<file path="src/rtl/proc_trace_buffer.sv">
// Trace capture unit: arm, wait for a PC trigger, record retired instructions into a FWFT FIFO.
// Optional PROC_TRACE_TIMESTAMP_EN prefixes each record with a 16-bit free-running cycle stamp.
module proc_trace_buffer #(
  parameter int DEPTH  = 16,
  parameter int ADDR_W = 4,
  parameter int PC_W   = 16,
  parameter int DATA_W = 16,
  parameter int REG_W  = 3,
`ifdef PROC_TRACE_TIMESTAMP_EN
  parameter int TS_W   = 16,
`else
  parameter int TS_W   = 0,
`endif
  parameter int REC_W  = TS_W + PC_W + 2*DATA_W + 1 + REG_W
) (
  input  logic              clk,
  input  logic              reset,
  input  logic              arm,
  input  logic              clear,
  input  logic              trig_any,
  input  logic [PC_W-1:0]   trig_pc,
  input  logic              stop_on_full,
  input  logic              in_valid,
  input  logic [PC_W-1:0]   in_pc,
  input  logic [DATA_W-1:0] in_instr,
  input  logic              in_reg_write,
  input  logic [REG_W-1:0]  in_write_reg,
  input  logic [DATA_W-1:0] in_write_data,
  output logic [REC_W-1:0]  rec_data,
  output logic              rec_valid,
  input  logic              rec_ready,
  output logic [ADDR_W:0]   count,
  output logic [15:0]       overflow_cnt,
  output logic [1:0]        state
);

  typedef enum logic [1:0] {IDLE = 2'b00, ARMED = 2'b01, CAPTURE = 2'b10, DONE = 2'b11} state_t;

  localparam logic [ADDR_W:0]   FULL_CNT = (ADDR_W+1)'(DEPTH);
  localparam logic [ADDR_W:0]   LAST_CNT = (ADDR_W+1)'(DEPTH-1);
  localparam logic [ADDR_W:0]   CNT_ONE  = 1;
  localparam logic [ADDR_W-1:0] PTR_ONE  = 1;

  state_t            st;
  logic              arm_q;
  logic [ADDR_W-1:0] wr_ptr, rd_ptr;
  logic [REC_W-1:0]  mem [DEPTH];
  logic [REC_W-1:0]  rec_in;
  logic              full, pop, want, push, drop, stop_hit;

`ifdef PROC_TRACE_TIMESTAMP_EN
  logic [15:0] ts;
  always_ff @(posedge clk or posedge reset)
    if (reset) ts <= '0;
    else       ts <= ts + 16'd1;
  assign rec_in = {ts, in_pc, in_instr, in_reg_write, in_write_reg, in_write_data};
`else
  assign rec_in = {in_pc, in_instr, in_reg_write, in_write_reg, in_write_data};
`endif

  // Output is gated by occupancy so an async reset presents zero data at once
  assign rec_valid = (count != '0);
  assign rec_data  = rec_valid ? mem[rd_ptr] : '0;
  assign state     = st;

  assign full  = (count == FULL_CNT);
  assign pop   = rec_valid && rec_ready && !clear;
  assign want  = in_valid && arm && !clear &&
                 ((st == ARMED && (trig_any || in_pc == trig_pc)) || st == CAPTURE);
  assign push  = want && (!full || pop);
  assign drop  = want && full && !pop && !stop_on_full;
  // Stop when this write fills the FIFO, or a record arrives that cannot fit
  assign stop_hit = stop_on_full && (push ? (!pop && count == LAST_CNT) : want);

  always_ff @(posedge clk)
    if (push) mem[wr_ptr] <= rec_in;

  always_ff @(posedge clk or posedge reset) begin
    if (reset) begin
      st           <= IDLE;
      arm_q        <= 1'b0;
      wr_ptr       <= '0;
      rd_ptr       <= '0;
      count        <= '0;
      overflow_cnt <= '0;
    end else begin
      arm_q <= arm;
      if (clear) begin
        st           <= IDLE;
        wr_ptr       <= '0;
        rd_ptr       <= '0;
        count        <= '0;
        overflow_cnt <= '0;
      end else begin
        if (push) wr_ptr <= wr_ptr + PTR_ONE;
        if (pop)  rd_ptr <= rd_ptr + PTR_ONE;
        if (push && !pop)      count <= count + CNT_ONE;
        else if (pop && !push) count <= count - CNT_ONE;
        if (drop && overflow_cnt != 16'hFFFF) overflow_cnt <= overflow_cnt + 16'd1;
        case (st)
          IDLE:           if (arm && !arm_q) st <= ARMED;
          ARMED, CAPTURE: if (!arm) st <= IDLE;
                          else if (want) st <= stop_hit ? DONE : CAPTURE;
          DONE:           if (!arm) st <= IDLE;
          default:        st <= IDLE;
        endcase
      end
    end
  end

endmodule

</file>
<file path="config.mk">
export PLATFORM = ihp-sg13g2
export DESIGN_NAME = proc_trace_buffer
export DESIGN_NICKNAME = d
export VERILOG_FILES = /design/src/rtl/proc_trace_buffer.sv
export SDC_FILE = /design/constraint.sdc
export NUM_CORES = 1
export LEC_CHECK = 0
export ABC_AREA = 1
export BUFFER_PORTS_ARGS = -buffer_cell sg13g2_buf_2
export CAP_MARGIN = 40
export CORE_MARGIN = 20
export CORE_UTILIZATION = 25
export DETAILED_ROUTE_END_ITERATION = 8
export MAX_ROUTING_LAYER = Metal4
export PLACE_DENSITY = 0.47
export SLEW_MARGIN = 15
export SYNTH_ARGS = -nofsm -noshare
export SYNTH_HDL_FRONTEND = slang
export SYNTH_SLANG_ARGS = --single-unit
</file>
<file path="constraint.sdc">
create_clock -name clk -period 3.03 [get_ports clk]
set_input_delay 0.1515 -clock clk [delete_from_list [all_inputs] [get_ports clk]]
set_output_delay 0.1515 -clock clk [all_outputs]
set_load 0.005 [all_outputs]
</file>
==> results of run 1 <==
power by group through the flow:
| stage | Sequential [mW] | Combinational [mW] | Clock, mW |
|---|---|---|---|
| global placement | 16.3 | 3.60 | 0 |
| floorplan | 16.2 | 1.77 | 0 |
| detailed placement | 16.3 | 3.60 | 0 |
| finish | 16.1 | 3.50 | 9.69 |
| CTS | 16.1 | 3.65 | 9.83 |
| global route | 16.2 | 4.02 | 10.2 |
timing repair:
action,4_1_cts,5_1_grt
resized for setup,1,4
pin swaps,0,0
endpoints found under the setup margin,1,11
cloned,0,0
endpoints found under the hold margin,82,0
hold buffers,41,0
worst paths after layout:
| path | slack [ns] | cells after the start | end |
|---|---|---|---|
| worst max-delay path | 0.30 | 7 | rec_data[23] |
| worst min-delay path | 0.09 | 3 | mem[15][20] |
| worst max register to register | 0.84 | 11 | count[4] |
| worst min register to register | 0.28 | 2 | mem[2][51] |
| max in group asynchronous | 2.25 | 4 | wr_ptr[3] |
| min in group asynchronous | 0.13 | 2 | overflow_cnt[6] |
sequential cells by signal (all words and copies together), names as in the netlist:
register / count
state: 2
overflow_cnt: 16
arm_q: 1
count: 5
mem: 832
wr_ptr: 4
rd_ptr: 4
through the flow:
step                power, mW  instance area [um^2]  cells  hold slack, ns
CTS                      29.6                 91300   6152        0.000877
floorplan                18.0                 82500   5561           0.184
global placement         19.9                 84800   5982           0.268
detailed placement       19.9                 84800   5982           0.268
global route             30.4                 91300   6152          0.0220
finish                   29.3                 91300   6153          0.0906
cell usage after synthesis (all sizes together):
master	count	share of area, %
buf	424	6.1
nand2	959	9.2
nor2b	30	0.37
inv	245	1.8
nand2b	341	4.0
nand4	30	0.43
o21ai	1039	12
nand3b	1	0.017
a21oi	305	3.6
nor2	62	0.66
tiehi	1	0.0095
xnor2	18	0.34
mux2	32	0.76
a22oi	22	0.31
a21o	39	0.65
nor4	2	0.043
nor3	37	0.47
and2	4	0.047
dfrbpq	864	55
and3	8	0.13
a221oi	28	0.53
nand3	237	2.8
xor2	2	0.038
final cells by class:
| class | count | area, um^2 | share of cell area [%] |
|---|---|---|---|
| Timing Repair Buffer | 886 | 7600 | 8.33 |
| Inverter | 245 | 1360 | 1.49 |
| Multi-Input combinational cell | 3196 | 28100 | 30.8 |
| Clock buffer | 129 | 5850 | 6.41 |
| Antenna cell | 1 | 5.44 | 0.00596 |
| Tie cell | 832 | 6040 | 6.61 |
| Sequential cell | 864 | 42300 | 46.4 |
metal layers:
metal / share of wire (%) / routed length (um) / up-vias
Metal1: - / - / 18500
Metal3: 49 / 93400 / 315
Metal4: 0.98 / 1860 / 0
Metal5: 0 / 0 / -
Metal2: 50 / 94300 / 16100
worst reg2reg max path: cells and delay by family (launching register included):
family	cells	stage delay, ns
AND/OR/NAND/NOR	10	1.62
flip-flops	1	0.26
XOR/XNOR	1	0.18
logic make-up (layout without fill, tap and decap cells):
| kind of cell | Yosys count | in the layout | share of synthesized area [%] |
|---|---|---|---|
| other cells | 1 | 833 | 0.00949 |
| xor+xnor | 20 | 20 | 0.379 |
| mux | 32 | 32 | 0.759 |
| flops | 864 | 864 | 55.3 |
| compound gates | 1433 | 1433 | 17.4 |
| buf+inv | 669 | 1260 | 7.91 |
| simple gates | 1711 | 1711 | 18.2 |
==> reports/metrics.yaml, run 1 <==
floorplan:
  num_rows: 145
  die_h_um: 593
  core_area_um2: 303000
  start_util_pct: 25.2
  tapCellCount: 0
  ios: 152
  die_area_um2: 352000
  fp.dieW_um: 593
global_route:
  busiest_layer: "Metal2"
  grt_pass1_wl_mm: 276
  gr-total-overflow: 0
  grt_max_degree: 17
  use_metal2_pct: 15.1
  grt.total_usage_pct: 9.39
  grt_util_metal3_pct: 12.4
  grt_pass1_vias: 36100
  grt_util_metal4_pct: 0
  antenna_found_initial: 1
synth:
  avgSynthCellArea_um2: 16.2
  synth_warnings: 1
  yosys_register_bits: 864
  syn_inst: 4730
  syn-cell-area_um2: 76500
  yosysUniqueCellTypes: 34
  ys_seq_area_share_pct: 55.3
sta:
  drv_fanout: 1
  max_clock_freq_ghz: 0.366
  finalWorstSetupSlack_ns: 0.297
  setup_viol_count_final: 0
  tightest_slew_ns: 0.477
  drv_slew: 0
  fin_crit_sh_pct: 90.2
  hold_violations: 0
  fin_skew_ns: 0.0150
  rsz0062_at_grt: "false"
  tns_ns: 0
  relSlewSlack_pct: 81.0
  period_needed_ns: 2.73
final_layout:
  syn_to_final_growth_pct: 19.3
  final_common_cell: "o21ai_1"
  mostFrequentLayoutCells: "o21ai_1, nand2_1, dfrbpq_1, tiehi, buf_1"
  postLayoutCoreUtil_pct: 30.1
  nNetsFinal: 6226
  nFillCells: 20300
  drive_above_1_share_pct: 7.28
route:
  firstDrtPassIters: 4
  drc: 0
  antenna_left: 0
  wl_per_cell_um: 30.8
  drt_first_iter_violations: 1364
  routed_wirelength_mm: 190
  vias: 34800
  viasPerCell: 5.66
cts:
  cts_setup_buffers: 0
  insertion_delay_ns: 0.39
  cts_tree: "built"
  h-tree-depth: 4
  root_buffer: "buf_16"
  cts_sinks: 864
  cts_buffer_depth: 3
  clk_pin_slew_ns: 0.03
  cts-buffers-inserted: 125
power_and_ir_drop:
  swShare_pct: 20.6
  pwr-share-seq_pct: 55.0
  leakagePower_nw: 13600
  internal-power_mw: 23.3
  pwr-share-clk_pct: 33.0
  power_density_nw_per_um2: 321
  comb_power_share_pct: 11.9
  p_sw_mw: 6.06
  irDropWorstVdd_mv: 14.0
setup_path:
  critPathLaunchType: "flip-flop"
  reg2reg_from: "count[0]"
  arrival_ns: 2.58
  critPathLaunch: "rd_ptr[1]"
  critical_path.top_delay_family: "buffers and inverters"
  endpoint_kind: "output port"
  path_buf_inv: 3
  path_class: "reg -> out"
  crit_fanout: 8
  slowest_delay_ns: 0.38
  cpMaxStageDelayCell: "buf_1"
  crit_top_cell: "buf_1"
  cp.required_ns: 2.88
  cp_cell_sequence: "nor2_1 > buf_1 > buf_1 > a22oi_1 > and2_1 > a221oi_1 > buf_2"
outcome:
  violations: "max-fanout violations"
  status: "complete, but fails checks"
min_path:
  hp-start: "in_instr[0]"
  hold_class: "in -> reg"
place:
  place_hpwl_mm: 144
  place_congestion: 0.589
  portBuffers: 151
  pre_cts_slack_ns: 0.307
flow_run:
  cap_violations: 0
No activity file was read; power rests on OpenSTA's default activity.
==> run 2, diff against run 1 <==
--- a/config.mk
+++ b/config.mk
@@ -8,6 +8,7 @@
 export ABC_AREA = 1
 export BUFFER_PORTS_ARGS = -buffer_cell sg13g2_buf_2
 export CAP_MARGIN = 40
+export CORE_ASPECT_RATIO = 1.1
 export CORE_MARGIN = 20
 export CORE_UTILIZATION = 25
 export DETAILED_ROUTE_END_ITERATION = 8
==> reports/metrics.yaml, run 2 (synthesis gave the netlist of run 1 again) <==
sta:
  rsz0062_at_grt: "false"
  setup_viol_count_final: 0  # unchanged
  fin_skew_ns: 0.0235  # +0.00853 ns
  drv_fanout: 1  # unchanged
  fin_crit_sh_pct: 88.0  # -2.2 points
  max_clock_freq_ghz: 0.375  # +2.5%
  drv_slew: 0  # unchanged
  hold_violations: 0  # unchanged
  period_needed_ns: 2.67  # -0.0667 ns
  tightest_slew_ns: 0.554  # +0.0768 ns
  tns_ns: 0  # unchanged
  relSlewSlack_pct: 77.9  # -3.1 points
floorplan:
  die_area_um2: 352000  # about the same
  ios: 152  # unchanged
  num_rows: 152  # +4.8%
  die_h_um: 620  # +4.6%
  fp.dieW_um: 567  # -4.3%
  tapCellCount: 0  # unchanged
  core_area_um2: 303000  # about the same
  start_util_pct: 25.3  # about the same
power_and_ir_drop:
  power_density_nw_per_um2: 322  # about the same
  internal-power_mw: 23.3  # +0.16%
  p_sw_mw: 6.03  # -0.44%
  leakagePower_nw: 13600  # -0.16%
  irDropWorstVdd_mv: 11.9  # -15%
  swShare_pct: 20.5  # -0.099 points
  pwr-share-seq_pct: 54.9  # about the same
  comb_power_share_pct: 11.9  # about the same
  pwr-share-clk_pct: 33.2  # +0.2 points
cts:
  cts_sinks: 864  # unchanged
  insertion_delay_ns: 0.39  # about the same
  cts-buffers-inserted: 126  # +0.80%
  cts_tree: "built"
  clk_pin_slew_ns: 0.03  # about the same
  root_buffer: "buf_16"
  cts_buffer_depth: 3  # unchanged
  h-tree-depth: 4  # unchanged
global_route:
  antenna_found_initial: 4  # +3
  grt.total_usage_pct: 9.30  # -0.088 points
  grt_pass1_vias: 36600  # +1.4%
  gr-total-overflow: 0  # unchanged
  grt_max_degree: 17  # unchanged
  grt_pass1_wl_mm: 276  # about the same
final_layout:
  drive_above_1_share_pct: 7.00  # -0.28 points
  largest-register: "mem"
  nFillCells: 20300  # -0.044%
  mostFrequentLayoutCells: "o21ai_1, nand2_1, dfrbpq_1, tiehi, buf_1"
  reg.largest.list: "mem (832), overflow_cnt (16), count (5)"
  syn_to_final_growth_pct: 19.3  # about the same
  postLayoutCoreUtil_pct: 30.2  # about the same
  final_common_cell: "o21ai_1"
  largest_reg_flops: 832  # unchanged
  nNetsFinal: 6229  # +0.048%
flow_run:
  cap_violations: 0  # unchanged
outcome:
  status: "complete, but fails checks"
  violations: "max-fanout violations"
route:
  routed_wirelength_mm: 188  # -0.93%
  vias: 34900  # +0.24%
  firstDrtPassIters: 4  # unchanged
  drc: 0  # unchanged
  wl_per_cell_um: 30.5  # -1.0%
  viasPerCell: 5.67  # +0.16%
  wl_metal4_mm: 2.38  # +28%
  wl_metal3_mm: 90.2  # -3.4%
  antenna_left: 0  # unchanged
  drt_first_iter_violations: 1370  # +0.44%
  wl_metal2_mm: 95.2  # +0.91%
setup_path:
  cp.required_ns: 3.26  # +0.38 ns
  path_buf_inv: 4  # +1
  critical_path.top_delay_family: "simple AND/OR/NAND/NOR gates"
  cpMaxStageDelayCell: "nand2_1"
  path_class: "in -> reg"
  crit_top_cell: "nand2_1"
  cp_cell_sequence: "dlygate4sd3_1 > buf_2 > xnor2_1 > nand2_1 > nor2_2 > nand2_2 > nor2_1 > nor2b_1 > nor3_2 > nand2_1 > nor2_2 > nand2_1 > buf_2 > buf_1 > o21ai_1"
  arrival_ns: 2.90  # +0.32 ns
  critPathLaunch: "in_pc[0]"
  slowest_delay_ns: 0.43  # +0.05 ns
  endpoint_kind: "flip-flop"
  reg2reg_from: "state[1]"
  critPathLaunchType: "input pin"
  crit_fanout: 8  # unchanged
min_path:
  hold_class: "in -> reg"
  hp-start: "in_pc[11]"
place:
  portBuffers: 151  # unchanged
  place_hpwl_mm: 142  # -1.3%
  place_congestion: 0.577  # -2.0%
[run 2: changes by cell type in the layout (fill, tap and decap cells not counted), sizes merged]
cell | previous run | this run
dlygate4sd3 | 41 | 46
buf | 974 | 972
inv | 245 | 247
[run 2: per-layer routing]
| layer | vias up | global-route usage (%) | share of wire, % |
|---|---|---|---|
| Metal1 | 18500 | - | - |
| Metal2 | 16100 | 15.2 | 51 |
| Metal3 | 307 | 12.1 | 48 |
| Metal4 | 0 | 0.0347 | 1.3 |
| Metal5 | - | - | 0 |
[run 2: power by group through the flow]
| stage | Sequential [mW] | Clock, mW | Combinational, mW |
|---|---|---|---|
| final | 16.1 | 9.73 | 3.49 |
| after CTS | 16.1 | 9.87 | 3.66 |
| after floorplan | 16.2 | 0 | 1.77 |
| after global placement | 16.3 | 0 | 3.60 |
| after global routing | 16.1 | 10.3 | 4.03 |
| after detailed placement | 16.3 | 0 | 3.60 |
[run 2: worst reg2reg max path, stage by stage, from the launching register on]
cell	delay (ns)
dfrbpq_1	0.23
o21ai_1	0.09
inv_1	0.05
o21ai_1	0.06
nor2b_2	0.20
inv_1	0.09
nor3_2	0.17
nand2_1	0.13
nor2_2	0.12
nand2_1	0.43
buf_2	0.21
buf_1	0.16
o21ai_1	0.11
[run 2: stage by stage]
| stage | power [mW] | cells | cell area (um^2) | hold WS, ns | worst slack [ns] |
|---|---|---|---|---|---|
| global placement | 19.9 | 5979 | 84600 | 0.267 | 0.0516 |
| floorplan | 18.0 | 5561 | 82500 | 0.184 | 1.58 |
| global route | 30.5 | 6158 | 91300 | 0.0105 | 0.00989 |
| CTS | 29.7 | 6157 | 91300 | 0.00421 | 0.0225 |
| finish | 29.4 | 6158 | 91300 | 0.107 | 0.363 |
| detailed placement | 19.9 | 5979 | 84600 | 0.269 | -0.00900 |
[run 2: final timing paths]
kind / to / slack [ns] / depth (start not counted)
min: mem[4][47] / 0.11 / 3
max: mem[13][24] / 0.36 / 15
max in group asynchronous: wr_ptr[1] / 2.31 / 4
min in group asynchronous: overflow_cnt[6] / 0.15 / 2
max reg2reg: mem[13][24] / 0.83 / 12
min reg2reg: mem[12][24] / 0.28 / 2
[run 2: layout make-up]
class                           instances  area [um^2]  share of cell area [%]
Multi-Input combinational cell       3196        28100                    30.8
Sequential cell                       864        42300                    46.4
Clock buffer                          130         5900                    6.46
Inverter                              245         1360                    1.49
Timing Repair Buffer                  888         7530                    8.24
Antenna cell                            1         5.44                 0.00596
Tie cell                              832         6040                    6.61
Clock inverter                          2         10.9                  0.0119
[run 2: what timing repair did]
item	4_1_cts	5_1_grt
hold buffers	46	0
resized for setup	0	7
endpoints found under the setup margin	0	45
setup buffers	0	0
endpoints found under the hold margin	102	0
==> run 3, diff against run 2 <==
--- a/config.mk
+++ b/config.mk
@@ -6,14 +6,14 @@
 export NUM_CORES = 1
 export LEC_CHECK = 0
 export ABC_AREA = 1
-export BUFFER_PORTS_ARGS = -buffer_cell sg13g2_buf_2
 export CAP_MARGIN = 40
 export CORE_ASPECT_RATIO = 1.1
 export CORE_MARGIN = 20
 export CORE_UTILIZATION = 25
 export DETAILED_ROUTE_END_ITERATION = 8
+export DONT_BUFFER_PORTS = 1
 export MAX_ROUTING_LAYER = Metal4
-export PLACE_DENSITY = 0.47
+export PLACE_DENSITY = 0.46
 export SLEW_MARGIN = 15
 export SYNTH_ARGS = -nofsm -noshare
 export SYNTH_HDL_FRONTEND = slang
==> reports/metrics.yaml, run 3 (synthesis gave the netlist of run 1 again) <==
outcome:
  status: "complete, but fails checks"
  violations: "max-fanout violations"
sta:
  holdWs_ns: 0.113  # +0.00657 ns
  drv_slew: 0  # unchanged
  drv_fanout: 1  # unchanged
  hold_violations: 0  # unchanged
  setup_viol_count_final: 0  # unchanged
  fin_crit_sh_pct: 89.6  # +1.6 points
  period_needed_ns: 2.72  # +0.0486 ns
  fin_skew_ns: 0.0171  # -0.00641 ns
  rsz0062_at_grt: "true"
  relSlewSlack_pct: 79.5  # +1.6 points
  tightest_slew_ns: 0.513  # -0.0408 ns
  max_clock_freq_ghz: 0.368  # -1.8%
final_layout:
  nNetsFinal: 6091  # -2.2%
  largest-register: "mem"
  multi_input_area_um2: 28100  # about the same
  nFillCells: 20400  # +0.49%
  antenna-diode-count: 0  # -1
  mostFrequentLayoutCells: "o21ai_1, nand2_1, dfrbpq_1, tiehi, buf_1"
  drive_above_1_share_pct: 4.79  # -2.2 points
  largest_reg_flops: 832  # unchanged
  reg.largest.list: "mem (832), overflow_cnt (16), count (5)"
  fin_area_um2: 90100  # -1.3%
  syn_to_final_growth_pct: 17.8
  regArea_um2: 42300  # unchanged
  final_common_cell: "o21ai_1"
global_route:
  grt_max_degree: 20  # +3
  grt_pass1_vias: 35800  # -2.3%
  grt.total_usage_pct: 9.38  # +0.073 points
  grt_pass1_wl_mm: 275  # about the same
  gr-total-overflow: 0  # unchanged
  antenna_found_initial: 2  # -2
floorplan:
  start_util_pct: 25.3  # unchanged
  core_area_um2: 303000  # unchanged
  num_rows: 152  # unchanged
  tapCellCount: 0  # unchanged
  ios: 152  # unchanged
  die_area_um2: 352000  # unchanged
  die_h_um: 620  # unchanged
  fp.dieW_um: 567  # unchanged
route:
  routed_wirelength_mm: 190  # +1.0%
  viasPerCell: 5.75  # +1.4%
  drt_first_iter_violations: 1356  # -1.0%
  drc: 0  # unchanged
  firstDrtPassIters: 5  # +1
  wl_per_cell_um: 31.5  # +3.4%
  vias: 34600  # -0.93%
  antenna_left: 0  # unchanged
place:
  portBuffers: 0  # -100%
  placed_area_um2: 83400  # -1.5%
  place_congestion: 0.577  # about the same
  place_hpwl_mm: 143  # +0.64%
cts:
  cts_sinks: 864  # unchanged
  cts_tree: "built"
  clk_pin_slew_ns: 0.03  # about the same
  cts-buffers-inserted: 125  # -0.79%
  insertion_delay_ns: 0.39  # about the same
  cts_buffer_depth: 3  # unchanged
  h-tree-depth: 4  # unchanged
  root_buffer: "buf_16"
  cts_setup_buffers: 0  # unchanged
setup_path:
  slowest_delay_ns: 0.37  # -0.06 ns
  critPathLaunchType: "input pin"
  cp.required_ns: 3.27  # about the same
  path_class: "in -> reg"
  endpoint_kind: "flip-flop"
  crit_fanout: 8  # unchanged
  crit_top_cell: "buf_1"
  cp_cell_sequence: "dlygate4sd3_1 > buf_1 > buf_1 > nor2b_2 > o21ai_1 > inv_1 > o21ai_1 > nor2b_2 > nand3_1 > nor2_2 > nand2_2 > nor2_2 > nand2_1 > buf_1 > buf_2 > buf_1 > o21ai_1"
  cpMaxStageDelayCell: "dlygate4sd3_1"
  arrival_ns: 2.96  # +0.06 ns
power_and_ir_drop:
  comb_power_share_pct: 11.4  # -0.5 points
  power_density_nw_per_um2: 324  # +0.80%
  pwr-share-clk_pct: 33.3  # about the same
  irDropWorstVdd_mv: 10.8  # -9.4%
  leakagePower_nw: 13600  # +0.33%
  internal-power_mw: 23.1  # -0.78%
  p_sw_mw: 6.06  # +0.48%
  pwr-share-seq_pct: 55.3  # +0.4 points
  swShare_pct: 20.7  # +0.21 points
flow_run:
  cap_violations: 0  # unchanged
min_path:
  hold_class: "in -> reg"
run 3: cell types whose count changed in the layout (fill, tap and decap cells not counted), moves of 2 or more:
cell	change
dlygate4sd3_1	+7
nand2_2	-3
buf_4	+4
buf_1	-3
buf_8	+2
inv_1	-3
buf_2	-147
nand2_1	+3
run 3: layer usage:
layer	vias up	GRT usage [%]	wire length (um)
Metal1	18200	-	-
Metal2	16100	15.5	97400
Metal3	287	12.0	90600
Metal4	0	0	1870
Metal5	-	-	0
run 3: cell type report:
type                       instances  area share [%]
sequential                       864            47.0
multi-input combinational       3196            31.2
tie                              832            6.70
timing repair buffer             751            7.09
clock buffer                     129            6.49
inverter                         245            1.51
run 3: worst max-delay path: cells and delay by family:
kind | cells | cell delay [ns]
AO/OA/AOI/OAI | 3 | 0.24
buffers and inverters | 7 | 1.51
AND/OR/NAND/NOR | 7 | 1.05
run 3: timing repair:
| action | in CTS | in global routing |
|---|---|---|
| hold endpoints to repair | 178 | 0 |
| resized for setup | 0 | 3 |
| endpoints found under the setup margin | 0 | 8 |
| hold buffers | 53 | 0 |
run 3: stage by stage:
step | setup TNS (ns) | cells | worst slack, ns | power, mW | utilization (%)
after floorplan | 0 | 5561 | 1.58 | 18.0 | -
after global placement | 0 | 5832 | 0.204 | 19.7 | 27.5
after detailed placement | 0 | 5832 | 0.180 | 19.7 | 27.5
after CTS | 0 | 6014 | 0.0350 | 29.5 | 29.7
after global routing | -0.00527 | 6017 | -0.00323 | 30.3 | 29.8
final | 0 | 6017 | 0.315 | 29.2 | 29.8
run 3: path summary, 6_finish.rpt:
check                                   from         endpoint  slack [ns]  depth (start not counted)
setup / recovery                       clear       mem[7][51]        0.31                         17
hold / removal             in_write_data[12]      mem[10][12]        0.11                          3
setup reg to reg                    state[1]       mem[7][51]        0.69                         13
hold reg to reg                   mem[9][35]       mem[9][35]        0.28                          2
max in group asynchronous              reset        wr_ptr[0]        1.88                          4
min in group asynchronous              reset  overflow_cnt[0]        0.42                          2
run 3: power by group through the flow:
stage               combinational [mW]  clock (mW)  sequential [mW]
finish                            3.34        9.72             16.1
global route                      3.84        10.3             16.2
CTS                               3.49        9.85             16.1
detailed placement                3.42           0             16.3
global placement                  3.42           0             16.3
floorplan                         1.77           0             16.2
